--- config.mk ---
export PLATFORM = asap7
export DESIGN_NAME = approx_mul_pipe
export DESIGN_NICKNAME = d
export VERILOG_FILES = /design/src/rtl/approx_mul_pipe.sv
export SDC_FILE = /design/constraint.sdc
export NUM_CORES = 1
export LEC_CHECK = 0
export BUFFER_PORTS_ARGS = -buffer_cell BUFx4_ASAP7_75t_R
export CORE_ASPECT_RATIO = 0.8
export CORE_UTILIZATION = 50
export CORNER = WC
export CTS_BUF_LIST = BUFx4_ASAP7_75t_R
export DETAILED_ROUTE_END_ITERATION = 10
export GPL_TIMING_DRIVEN = 0
export MAX_ROUTING_LAYER = M5
export PLACE_DENSITY = 0.76
export SYNTH_ARGS = -nofsm -noshare
export SYNTH_HDL_FRONTEND = slang
export SYNTH_SLANG_ARGS = --single-unit
--- constraint.sdc ---
# times in ps, capacitances in fF
create_clock -name clk -period 1040 [get_ports clk]
set_input_delay 156 -clock clk [delete_from_list [all_inputs] [get_ports clk]]
set_output_delay 156 -clock clk [all_outputs]
set_load 2 [all_outputs]
--- src/rtl/approx_mul_pipe.sv ---
// Two-stage approximate unsigned multiplier with a per-quadrant approximation mode.
// S1 holds the post-mode half-width partial products. S2 holds the shift-added product.
module approx_mul_pipe #(
  parameter int W     = 8,
  parameter int TRUNC = 2,
  parameter int CNT_W = 16
) (
  input  logic             clk,
  input  logic             rst,
  input  logic             in_valid,
  output logic             in_ready,
  input  logic [W-1:0]     a,
  input  logic [W-1:0]     b,
  input  logic [7:0]       mode,
  output logic             out_valid,
  input  logic             out_ready,
  output logic [2*W-1:0]   prod,
  output logic [CNT_W-1:0] done_count
);

  localparam int H = W / 2;

  // Applies one quadrant's approximation mode to its low TRUNC bits.
  function automatic logic [W-1:0] apply_mode(input logic [W-1:0] p, input logic [1:0] m);
    logic [W-1:0] lo_mask;
    logic [W-1:0] comp;
    lo_mask = '0;
    comp    = '0;
    for (int i = 0; i < W; i++) begin
      lo_mask[i] = (i < TRUNC);
    end
    comp[TRUNC-1] = 1'b1;
    case (m)
      2'd1:    apply_mode = p & ~lo_mask;
      2'd2:    apply_mode = '0;
      2'd3:    apply_mode = (p & ~lo_mask) | comp;
      default: apply_mode = p;
    endcase
  endfunction

  logic [W-1:0]     w_ah, w_al, w_bh, w_bl;
  logic [W-1:0]     w_hh, w_hl, w_lh, w_ll;
  logic             w_s2_load;
  logic             w_accept;
  logic [W:0]       w_mid;
  logic [2*W:0]     w_sum;

  logic             r_vld_p0;
  logic [W-1:0]     r_hh_p0, r_hl_p0, r_lh_p0, r_ll_p0;
  logic             r_vld_p1;
  logic [2*W-1:0]   r_prod_p1;
  logic [CNT_W-1:0] r_done_count;

  // The quadrant operands are zero-extended so that each product is computed at W bits.
  assign w_ah = {{(W-H){1'b0}}, a[W-1:H]};
  assign w_al = {{(W-H){1'b0}}, a[H-1:0]};
  assign w_bh = {{(W-H){1'b0}}, b[W-1:H]};
  assign w_bl = {{(W-H){1'b0}}, b[H-1:0]};

  assign w_hh = apply_mode(w_ah * w_bh, mode[7:6]);
  assign w_hl = apply_mode(w_ah * w_bl, mode[5:4]);
  assign w_lh = apply_mode(w_al * w_bh, mode[3:2]);
  assign w_ll = apply_mode(w_al * w_bl, mode[1:0]);

  assign w_s2_load = !r_vld_p1 || out_ready;
  assign in_ready  = !r_vld_p0 || w_s2_load;
  assign w_accept  = in_valid && in_ready;

  // Stage p0: the multiply and the mode logic, registered as partial products.
  always_ff @(posedge clk) begin
    if (rst) begin
      r_vld_p0 <= 1'b0;
      r_hh_p0  <= '0;
      r_hl_p0  <= '0;
      r_lh_p0  <= '0;
      r_ll_p0  <= '0;
    end else begin
      if (in_ready) begin
        r_vld_p0 <= in_valid;
      end
      if (w_accept) begin
        r_hh_p0 <= w_hh;
        r_hl_p0 <= w_hl;
        r_lh_p0 <= w_lh;
        r_ll_p0 <= w_ll;
      end
    end
  end

  assign w_mid = {1'b0, r_hl_p0} + {1'b0, r_lh_p0};
  assign w_sum = {1'b0, r_hh_p0, {W{1'b0}}}
               + {{(W-H){1'b0}}, w_mid, {H{1'b0}}}
               + {{(W+1){1'b0}}, r_ll_p0};

  // Stage p1: the shift-add result. Any carry out of the top bit is dropped.
  always_ff @(posedge clk) begin
    if (rst) begin
      r_vld_p1     <= 1'b0;
      r_prod_p1    <= '0;
      r_done_count <= '0;
    end else begin
      if (w_s2_load) begin
        r_vld_p1 <= r_vld_p0;
        if (r_vld_p0) begin
          r_prod_p1 <= w_sum[2*W-1:0];
        end
      end
      if (r_vld_p1 && out_ready) begin
        r_done_count <= r_done_count + {{(CNT_W-1){1'b0}}, 1'b1};
      end
    end
  end

  assign out_valid  = r_vld_p1;
  assign prod       = r_prod_p1;
  assign done_count = r_done_count;

endmodule

After elaboration in Yosys (flattened, before gate mapping):

Index checks and enable logic that the tools add are counted.
W data, S select, Z words.

* eq/ne operators: 12
* multiplexer cells: 4
* $add $sub $neg: 4
* multipliers: 4
* reduce and logical (&&, ||, !) cells: 7

Operators with widths (number)
* $pmux W8 S3: 4
* $mul A4 B4 Y8: 4
* $add A16 B1 Y16 const B: 1
* $add A16 B13 Y16: 1
* $add A16 B8 Y16: 1
* $eq A2 B2 Y1 const B: 8
* $add A8 B8 Y9: 1
* $eq A2 B1 Y1 const B: 4
* $logic_and A1 B1 Y1: 2
* $logic_not A1 Y1: 2
* $logic_or A1 B1 Y1: 2
* $reduce_and A2 Y1: 1

* input bits: 28
* register bits: 66
* output and inout port bits: 34
* logic and storage cells: 39

Logic depth before layout (Yosys ltp):

Gate-level depths: netlist of run 1.

* depth in word-level cells: 4
* mapped depth: 13
* depth with buffers taken out: 12

Worst setup path before layout of run 1:

OpenSTA, ideal clock, no wires.

* path kind: input-to-reg
* from: input a[1]
* to: register r_lh_p0[7]
* cell stages on the path: 13
* arrival: 833.8 ps
* setup slack: 178.0 ps
* buffers on the path: 1
* setup time: 28.1 ps
* required time: 1011.9 ps
* cell sequence: BUFx2 -> AND2x2 -> XNOR2x2 -> XNOR2x2 -> FAx1 -> FAx1 -> INVx1 -> OR3x1 -> AND2x2 -> OR3x1 -> OA211x2 -> OAI22x1 -> AND2x2

* longest elaborated chain between the ends: 2

RTL lines
* from (decl): RTL line 12 `input logic [W-1:0] a,`
* $mul A4 B4 Y8: RTL line 62 `assign w_lh = apply_mode(w_al * w_bh, mode[3:2]);`
* $pmux W8 S3: RTL line 33 `case (m)`
* to (signal assigned): RTL line 84 `r_lh_p0 <= w_lh;`
* to (decl): RTL line 49 `logic [W-1:0] r_hh_p0, r_hl_p0, r_lh_p0, r_ll_p0;`

No other way between the ends.
A chain may end at the register's enable or synchronous reset.

Worst setup path after layout of run 1:

* from: input a[0]
* to: register r_lh_p0[7]

Same word-level chain as after synthesis.

==> key figures, run 1 <==
Power
  • Sw Pwr: 56.5 uW
  • Internal power: 114 uW
  • Seq pwr share: 39.5%
  • Combinational power share: 38.7%
  • Leak Pwr: 1200 nW
  • Pwr Total: 172 uW
  • Clk pwr share: 21.8%
  • Peak VDD IR: 0.790 mV
  • Pwr Density: 1850 nW/um^2
  • Sw frac: 32.9%

Place
  • Port buffer count: 59
  • DP Wirelength: 1320 um
  • DP Area: 91.3 um^2
  • GP Congestion: 0.638

Synth
  • Synth Area per Inst: 0.119 um^2
  • Largest family of logic cells by synthesized area: simple AND/OR/NAND/NOR gates
  • Post-synth cell types: 35
  • Async set-reset flop share out of synthesis: 0%
  • Main synth FF type: DFFHQNx1
  • Mapped Area: 82.9 um^2
  • Compound-Gate Fraction of Synth Area: 17.9%
  • Register area share after synthesis: 23.2%
  • Warnings from Yosys: 1
  • Xor and xnor fraction of the mapped netlist area: 14.9%
  • Adder-Cell Fraction of Synth Area: 6.79%
  • Synth Net Count: 740
  • Number of synthesized register bits: 66
  • Post-synthesis simple-gate area fraction: 27.6%
  • Cells after Synth: 696

Timing
  • Final Skew: 6.93 ps
  • Worst Tran Pin Value: 168 ps
  • Period utilisation layout: 82.9%
  • Hold Violations, Final: 0
  • F_max: 1160 MHz
  • Slew Limit Fails: 0
  • Slew margin rel.: 47.4%
  • RSZ-0062 raised after global routing: no
  • Setup tns final: 0 ps
  • Setup violations, final: 0
  • Minimum clock period: 862 ps

Die
  • Core footprint: 163 um^2
  • Die footprint: 222 um^2
  • Starting Density: 50.9%
  • Die Ht: 13.5 um
  • Row count: 42
  • I/O pins: 62
  • Die X: 16.4 um

Cells and area
  • Diode count: 0
  • Synthesis-to-finish area growth: 12.0%
  • Most common cell after layout, fill and taps aside: INVx1
  • Most frequent cells in the layout: 100 x INVx1, 97 x AND2x2, 69 x XNOR2x2
  • Nets@finish: 810
  • Fin area: 92.8 um^2
  • Share of cells above drive strength 1: 48.9%

Critical path
  • Kind of end point of the critical path: flip-flop
  • Startpoint types: input pin
  • Arr. time, crit path: 934 ps
  • Crit path required time: 1111 ps
  • Crit-path max FO: 10
  • Launching point of the worst reg2reg path: r_hl_p0[0]
  • Setup CP Type: in -> reg
  • R2R Path End: prod[13]
  • Slowest-stage cell, CP: FAx1
  • Most common cell on crit path: AND2x2
  • CP cell instances: BUFx4, BUFx2, AND2x2, XNOR2x2, XNOR2x2, FAx1, FAx1, INVx1, OR3x1, AND2x2, OR3x1, OA211x2, OAI22x1, AND2x2
  • Critical path's largest stage delay: 148 ps
  • Worst R2R Setup Slack: 303 ps
  • R2R cell count: 13

Global routing
  • Vias in the first global route: 5,572
  • Congestion Overflow GR: 0
  • First-pass GRT wire length: 2610 um
  • GRT Total Usage: 11.8%
  • Largest net degree at the start of global routing: 13

Route
  • Wire length on M2: 646 um
  • ANT nets after route: 0
  • M3 Wirelength: 791 um
  • DRC viols: 0
  • Routed wl M4: 120 um
  • Routed len/inst: 1.86 um
  • DR pass1 iterations: 4
  • Vias: 5,847
  • Routed vias/inst: 6.84
  • Final wirelength: 1590 um
  • DR iter-0 viols: 119
  • Top layer in use: M5

Clocking
  • Hold_buf cts: 0
  • Clock buffer count from CTS: 9
  • Clock sinks: 66
  • H-tree depth: 3
  • Clock buffer depth: 2
  • Post-CTS sizing: 0
  • Post-CTS Setup Inserts: 0
  • CTS tree: done
  • Skew-Pair Late Insertion Delay: 93 ps
  • Worst-path clk slew: 35 ps
  • Root Buffer: BUFx4

Status
  • Status: complete, no violations

Worst hold path
  • Hold_sp: done_count[13]
  • Hold Path Stages: 2
  • Hold Path Class: reg -> reg
  • Worst Hold End: done_count[13]

Run
  • Max_cap viols: 0
[flip-flops by register name, indices dropped and copies added, names as in the netlist]
name / flops
r_ll_p0: 8
done_count: 16
r_hl_p0: 8
r_lh_p0: 8
out_valid: 1
r_vld_p0: 1
r_hh_p0: 8
prod: 16
[worst max path at each step]
stage | start | to | slack (ps) | cells after the start
final | a[0] | r_lh_p0[7] | 178 | 14
after global routing | a[0] | r_lh_p0[7] | 152 | 14
after CTS | b[3] | r_hl_p0[7] | 179 | 14
after detailed placement | b[3] | r_hl_p0[7] | 78 | 14
after global placement | b[3] | r_hl_p0[7] | 97 | 14
after floorplan | a[1] | r_lh_p0[7] | 178 | 13
[synth_stat cells (4+ instances only)]
master | count | share of area, %
AND2x2 | 97 | 10
AND3x1 | 27 | 2.9
AND4x1 | 7 | 0.86
AND5x1 | 5 | 0.70
AO21x1 | 8 | 0.84
AO221x1 | 10 | 1.8
AO22x1 | 11 | 1.7
AOI211x1 | 5 | 1.1
AOI21x1 | 7 | 0.99
BUFx2 | 48 | 4.2
DFFHQNx1 | 66 | 23
FAx1 | 16 | 3.9
INVx1 | 100 | 5.3
MAJx2 | 18 | 2.9
NAND2x1 | 38 | 4.0
NOR2x1 | 15 | 1.6
OA211x2 | 26 | 3.7
OA21x2 | 14 | 1.7
OAI21x1 | 8 | 1.1
OAI22x1 | 17 | 3.0
OR2x2 | 17 | 1.8
OR3x1 | 33 | 3.5
OR4x1 | 10 | 1.2
OR5x1 | 4 | 0.56
XNOR2x2 | 69 | 13
XOR2x2 | 6 | 1.2
[metal layers]
layer  vias up  GRT usage, %
M3         259          18.7
M2        3149          21.0
M6           0             -
M1        2399             -
M7           -             -
M5           0          2.20
M4          40          1.97
[area by class of cell]
class                   instances  area [um^2]
repair buffers                 59         6.02
flip-flops and latches         66         19.2
inverters                     100         4.37
multi-input cells             482         55.7
clock buffers                   9        0.919
plain buffers                  48         3.50
clock inverters                 7        0.554
fillers                       835         70.1
well taps                      84         2.45
[logic make-up (layout without fill, tap and decap cells)]
kind of cell,count (synthesis),count (layout)
AOI/OAI and AO/OA,116,116
buffers and inverters,148,223
DFF,66,66
adders and majority gates,34,34
and+or+nand+nor,255,255
xor gates and xnor gates,77,77
[power by group through the flow]
stage          Combinational (mW)  Clock, mW  Sequential, mW
2_1_floorplan              0.0562          0          0.0695
3_3_place_gp               0.0658          0          0.0701
3_5_place_dp               0.0667          0          0.0702
4_1_cts                    0.0668     0.0378          0.0679
5_1_grt                    0.0698     0.0403          0.0681
6_report                   0.0665     0.0376          0.0679
[worst max-delay path: cells and delay by family]
family / cells / cell delay, ps
buffers and inverters: 3 / 140
adders and majority gates: 2 / 232
AOI/OAI and AO/OA: 2 / 83
xor gates and xnor gates: 2 / 100
and+or+nand+nor: 5 / 219
[through the flow]
step           hold slack (ps)  cells  util, %  setup WS, ps
2_1_floorplan             99.4    696        -           178
3_3_place_gp               103    839     56.1          97.2
3_5_place_dp               105    839     56.1          78.4
4_1_cts                    105    855     57.0           179
5_1_grt                    109    855     57.0           152
6_report                   105    855     57.0           178
Note: power is estimated with default switching activity, not from simulation.
==> inputs of run 2 (changes only) <==
- clock period: 1040 -> 845 ps (I/O delays scaled with it)
==> run 2 against run 1 <==
Net effect:
- sequential power rose by 23%
- die area did not move
- clock power rose by 23%
- clock-buffer cell count did not move
- sequential share of layout area barely moved
- worst hold slack got worse by 18 ps
- cell area rose by 0.16%
- critical path depth did not move
- core utilization rose by 0.089 points
- global-route usage did not move
- critical path type unchanged
- critical endpoint unchanged
- largest cell class unchanged
==> key figures, run 2 (same netlist as run 1, synthesis figures left out) <==
Timing
  • Slew Limit Fails: 0 (unchanged)
  • Setup violations, final: 0 (unchanged)
  • Setup ws final: 22.8 ps (-155 ps)
  • RSZ-0062 raised after global routing: no
  • F_max: 1220 MHz
  • Hold Violations, Final: 0 (unchanged)
  • Worst Tran Pin Value: 169 ps (+0.323 ps)
  • Slew margin rel.: 47.3% (-0.10 points)
  • Final Skew: 7.03 ps (+0.0969 ps)
  • Period utilisation layout: 97.3%
  • Fin Hold WS: 86.7 ps (-18.0 ps)
  • Minimum clock period: 822 ps

Critical path
  • Slowest-stage cell, CP: FAx1
  • Crit path launch: a[0]
  • Critical path's largest stage delay: 137 ps (-11 ps)
  • Launching point of the worst reg2reg path: r_hl_p0[0]
  • Crit path required time: 916 ps (-195 ps)
  • Crit-path max FO: 10 (unchanged)
  • Arr. time, crit path: 893 ps (-40 ps)
  • Kind of end point of the critical path: flip-flop
  • Startpoint types: input pin
  • Setup CP Type: in -> reg
  • CP cell instances: BUFx4, BUFx2, AND2x2, XNOR2x2, XNOR2x2, FAx1, FAx1, INVx1, OR3x1, AND2x2, OR3x1, OA211x2, OAI22x1, AND2x2
  • Most common cell on crit path: AND2x2
  • Crit path buf inv count: 3 (unchanged)
  • Worst path top cell family by delay: adder cells

Run
  • Max_cap viols: 0 (unchanged)

Route
  • Routed wl M4: 119 um (-0.83%)
  • M3 Wirelength: 791 um (unchanged)
  • ANT nets after route: 0 (unchanged)
  • Top layer in use: M5
  • Vias: 5,846 (-0.017%)
  • DR iter-0 viols: 135 (+13%)
  • Final wirelength: 1600 um (+0.38%)
  • Routed len/inst: 1.86 um (+0.14%)
  • DRC viols: 0 (unchanged)
  • DR pass1 iterations: 4 (unchanged)
  • Routed vias/inst: 6.82 (-0.25%)
  • Wire length on M2: 650 um (+0.62%)

Clocking
  • Clock buffer count from CTS: 9 (unchanged)
  • CTS tree: done
  • H-tree depth: 3 (unchanged)
  • Root Buffer: BUFx4
  • Worst-path clk slew: 35 ps (about the same)
  • Clock buffer depth: 2 (unchanged)
  • Hold_buf cts: 0 (unchanged)
  • Skew-Pair Late Insertion Delay: 93 ps (about the same)
  • Clock sinks: 66 (unchanged)

Worst hold path
  • Hold_sp: in_valid
  • Hold Path Class: in -> reg

Place
  • Cells after DPL: 839 (unchanged)
  • Place WS: -87.4 ps (-166 ps)
  • DP Wirelength: 1320 um (unchanged)
  • DP Area: 91.3 um^2 (unchanged)
  • GP Congestion: 0.638 (unchanged)
  • Port buffer count: 59 (unchanged)

Cells and area
  • Most common cell after layout, fill and taps aside: INVx1
  • Area occupied by multi-input gates: 55.7 um^2 (unchanged)
  • Share of cells above drive strength 1: 49.0% (+0.13 points)
  • Nets@finish: 812 (+0.25%)
  • Fin area: 92.9 um^2 (+0.16%)
  • Storage element area: 19.2 um^2 (unchanged)
  • Diode count: 0 (unchanged)
  • Final Util: 57.1% (+0.089 points)
  • Non-Filler Instances: 857 (+0.23%)
  • Most frequent cells in the layout: 100 x INVx1, 97 x AND2x2, 69 x XNOR2x2
  • Synthesis-to-finish area growth: 12.2%
  • Layout fillers: 836 (+0.12%)

Die
  • Die X: 16.4 um (unchanged)
  • Die footprint: 222 um^2 (unchanged)
  • Row count: 42 (unchanged)
  • Die Ht: 13.5 um (unchanged)
  • Starting Density: 50.9% (unchanged)
  • Core footprint: 163 um^2 (unchanged)
  • I/O pins: 62 (unchanged)

Global routing
  • Vias in the first global route: 5,572 (unchanged)
  • First-pass GRT wire length: 2610 um (unchanged)
  • Congestion Overflow GR: 0 (unchanged)
  • GRT Total Usage: 11.8% (unchanged)
  • Largest net degree at the start of global routing: 13 (unchanged)

Power
  • Pwr Density: 2280 nW/um^2 (+23%)
  • Leak Pwr: 1200 nW (+0.20%)
  • Peak VDD IR: 0.973 mV (+23%)

Status
  • Status: complete, no violations
[run 2: cell types whose count changed in the layout (fill, tap and decap cells not counted)]
cell | before | now
BUFx2 | 48 | 50
[run 2: final cells by class]
| type | count | area share, % |
|---|---|---|
| multi-input cells | 482 | 60.0 |
| flip-flops and latches | 66 | 20.7 |
| repair buffers | 61 | 6.64 |
| inverters | 100 | 4.71 |
| plain buffers | 48 | 3.76 |
| well taps | 84 | 2.64 |
| clock buffers | 9 | 0.988 |
| clock inverters | 7 | 0.596 |
[run 2: power by group]
group          leakage, nW  switching [mW]  internal [mW]
clock                 23.3          0.0281         0.0180
sequential             174         0.00461         0.0787
combinational         1000          0.0368         0.0440
[run 2: per-stage QoR]
| stage | total power, mW | TNS, ps |
|---|---|---|
| floorplan | 0.155 | 0 |
| global placement | 0.167 | -476 |
| detailed placement | 0.168 | -651 |
| CTS | 0.212 | 0 |
| global route | 0.219 | 0 |
| finish | 0.211 | 0 |
[run 2: layer usage]
layer  up-vias  global-route usage, %
M1        2403                      -
M4          39                   1.97
M3         249                   18.7
M5           0                   2.20
M2        3155                   21.0
M6           0                      -
M7           -                      -
[run 2: worst reg2reg max path, delay by kind of cell, from the launching register on]
family,cells,stage delay [ps]
adders and majority gates,4,257
AOI/OAI and AO/OA,3,143
buffers and inverters,3,110
DFF,1,107
and+or+nand+nor,2,76
xor gates and xnor gates,1,38
[run 2: path summary, 6_finish.rpt]
check | depth (start not counted) | slack [ps] | endpoint
worst max-delay path | 14 | 23 | r_lh_p0[7]
worst max register to register | 13 | 112 | prod[13]
worst min register to register | 2 | 105 | done_count[13]
worst min-delay path | 3 | 87 | r_vld_p0
[run 2: repair_timing]
| action | CTS | global route |
|---|---|---|
| setup buffers | 0 | 2 |
| setup endpoints to repair | 0 | 2 |
| resized for setup | 0 | 0 |
==> inputs of run 3 (changes only) <==
- CORE_ASPECT_RATIO: 0.8 -> 1.1
==> run 3 against run 2 <==
Net effect:
- combinational power about the same
- critical path depth unchanged
- cell area increased by 0.44%
- flip-flop and latch count unchanged
- worst setup slack improved by 1.6 ps
- core utilization increased by 0.76 points
- clock power decreased by 0.9%
- total power decreased by 0.31%
- clock skew decreased by 0.33 ps
- first-iteration DRC count decreased by 22%
- critical path type unchanged
- largest power group unchanged
==> key figures, run 3 (same netlist as run 1, synthesis figures left out) <==
Route
  • Final wirelength: 1590 um (-0.56%)
  • Vias: 5,867 (+0.36%)
  • DR iter-0 viols: 105 (-22%)
  • Routed vias/inst: 6.74 (-1.3%)
  • DRC viols: 0 (unchanged)
  • Routed len/inst: 1.82 um (-2.2%)
  • ANT nets after route: 0 (unchanged)
  • DR pass1 iterations: 4 (unchanged)

Timing
  • Slew margin rel.: 46.9% (-0.40 points)
  • Setup ws final: 24.4 ps (+1.64 ps)
  • Minimum clock period: 821 ps (-1.64 ps)
  • Period utilisation layout: 97.1% (-0.19 points)
  • Setup violations, final: 0 (unchanged)
  • Setup tns final: 0 ps (unchanged)
  • F_max: 1220 MHz (+0.20%)
  • Slew Limit Fails: 0 (unchanged)
  • Worst Tran Pin Value: 170 ps (+1.26 ps)
  • RSZ-0062 raised after global routing: no
  • Final Skew: 6.70 ps (-0.327 ps)
  • Hold Violations, Final: 0 (unchanged)

Cells and area
  • Most common cell after layout, fill and taps aside: INVx1
  • Non-Filler Instances: 871 (+1.6%)
  • Diode count: 0 (unchanged)
  • Fin area: 93.4 um^2 (+0.44%)
  • Final Util: 57.8% (+0.76 points)
  • Nets@finish: 812 (unchanged)
  • Share of cells above drive strength 1: 49.0% (unchanged)
  • Synthesis-to-finish area growth: 12.7%
  • Most frequent cells in the layout: 100 x INVx1, 97 x AND2x2, 69 x XNOR2x2

Worst hold path
  • Hold Path Stages: 3 (unchanged)
  • Hold Path Class: in -> reg

Place
  • Place WS: -92.0 ps (-4.58 ps)
  • DP Area: 91.7 um^2 (+0.45%)
  • GP Congestion: 0.600 (-6.0%)
  • Port buffer count: 59 (unchanged)
  • Cells after DPL: 853 (+1.7%)
  • DP Wirelength: 1320 um (+0.30%)

Global routing
  • First-pass GRT wire length: 2580 um (-1.2%)
  • Largest net degree at the start of global routing: 13 (unchanged)
  • Congestion Overflow GR: 0 (unchanged)
  • Vias in the first global route: 5,638 (+1.2%)
  • GRT Total Usage: 11.5% (-0.33 points)

Clocking
  • Skew-Pair Late Insertion Delay: 92 ps (about the same)
  • Clock buffer count from CTS: 9 (unchanged)
  • CTS tree: done
  • Clock sinks: 66 (unchanged)
  • H-tree depth: 3 (unchanged)
  • Hold_buf cts: 0 (unchanged)
  • Worst-path clk slew: 35 ps (about the same)
  • Root Buffer: BUFx4
  • Clock buffer depth: 2 (unchanged)

Critical path
  • Worst R2R Setup Slack: 137 ps (+24 ps)
  • R2R Path End: prod[13]
  • CP endpoint: r_hl_p0[7]
  • Crit path required time: 914 ps (-2 ps)
  • R2R cell count: 13 (unchanged)
  • Crit-path max FO: 10 (unchanged)
  • Arr. time, crit path: 890 ps (-4 ps)
  • Crit path launch: b[3]
  • Startpoint types: input pin
  • Setup CP Type: in -> reg
  • Kind of end point of the critical path: flip-flop
  • Launching point of the worst reg2reg path: r_lh_p0[0]

Die
  • Die Ht: 15.5 um (+15%)
  • Die X: 14.3 um (-13%)
  • Row count: 49 (+17%)
  • Starting Density: 51.3% (+0.45 points)
  • Die footprint: 221 um^2 (-0.12%)
  • Core footprint: 161 um^2 (-0.88%)
  • I/O pins: 62 (unchanged)

Power
  • Leak Pwr: 1200 nW (about the same)
  • Pwr Density: 2260 nW/um^2 (-0.75%)
  • Peak VDD IR: 0.676 mV (-30%)

Status
  • Status: complete, no violations

Run
  • Max_cap viols: 0 (unchanged)
==> run 3: how the worst min path moves through the flow <==
stage                           endpoint      startpoint
after CTS                       r_vld_p0        in_valid
after floorplan           done_count[13]  done_count[13]
after global routing            r_vld_p0        in_valid
final                           r_vld_p0        in_valid
after global placement    done_count[13]  done_count[13]
after detailed placement  done_count[13]  done_count[13]
==> run 3: power breakdown <==
group,internal [mW],total (mW),switching [mW]
clock,0.0179,0.0457,0.0277
combinational,0.0440,0.0816,0.0366
sequential,0.0787,0.0835,0.00461
==> run 3: cell type report <==
cell class,count,area [um^2]
multi-input cells,482,55.7
plain buffers,48,3.50
clock inverters,7,0.554
clock buffers,9,0.919
flip-flops and latches,66,19.2
fillers,857,68.1
repair buffers,61,6.17
well taps,98,2.86
inverters,100,4.37
==> run 3: metrics by stage <==
stage	power (mW)	hold slack [ps]
after CTS	0.211	84.6
final	0.211	87.0
after detailed placement	0.168	103
after global placement	0.167	103
after global routing	0.217	84.7
after floorplan	0.155	99.4
==> run 3: routing by layer <==
metal	share of wire (%)	vias to the layer above	wire length, um	track usage [%]
M1	-	2404	-	-
M2	38	3179	611	18.5
M3	54	244	854	19.9
M4	5.2	40	83	1.34
M5	2.5	0	40	2.48
M6	0	0	0	-
M7	0	-	0	-
==> run 3: timing repair <==
item / 4_1_cts / 5_1_grt
setup buffers: 0 / 2
resized for setup: 0 / 0
setup endpoints to repair: 0 / 2
==> run 3: worst max-delay path, cell delays in order <==
cell	delay [ps]
BUFx4	39
BUFx2	49
AND2x2	42
XNOR2x2	43
XNOR2x2	55
FAx1	137
FAx1	77
INVx1	56
OR3x1	58
AND2x2	35
OR3x1	50
OA211x2	60
OAI22x1	22
AND2x2	35
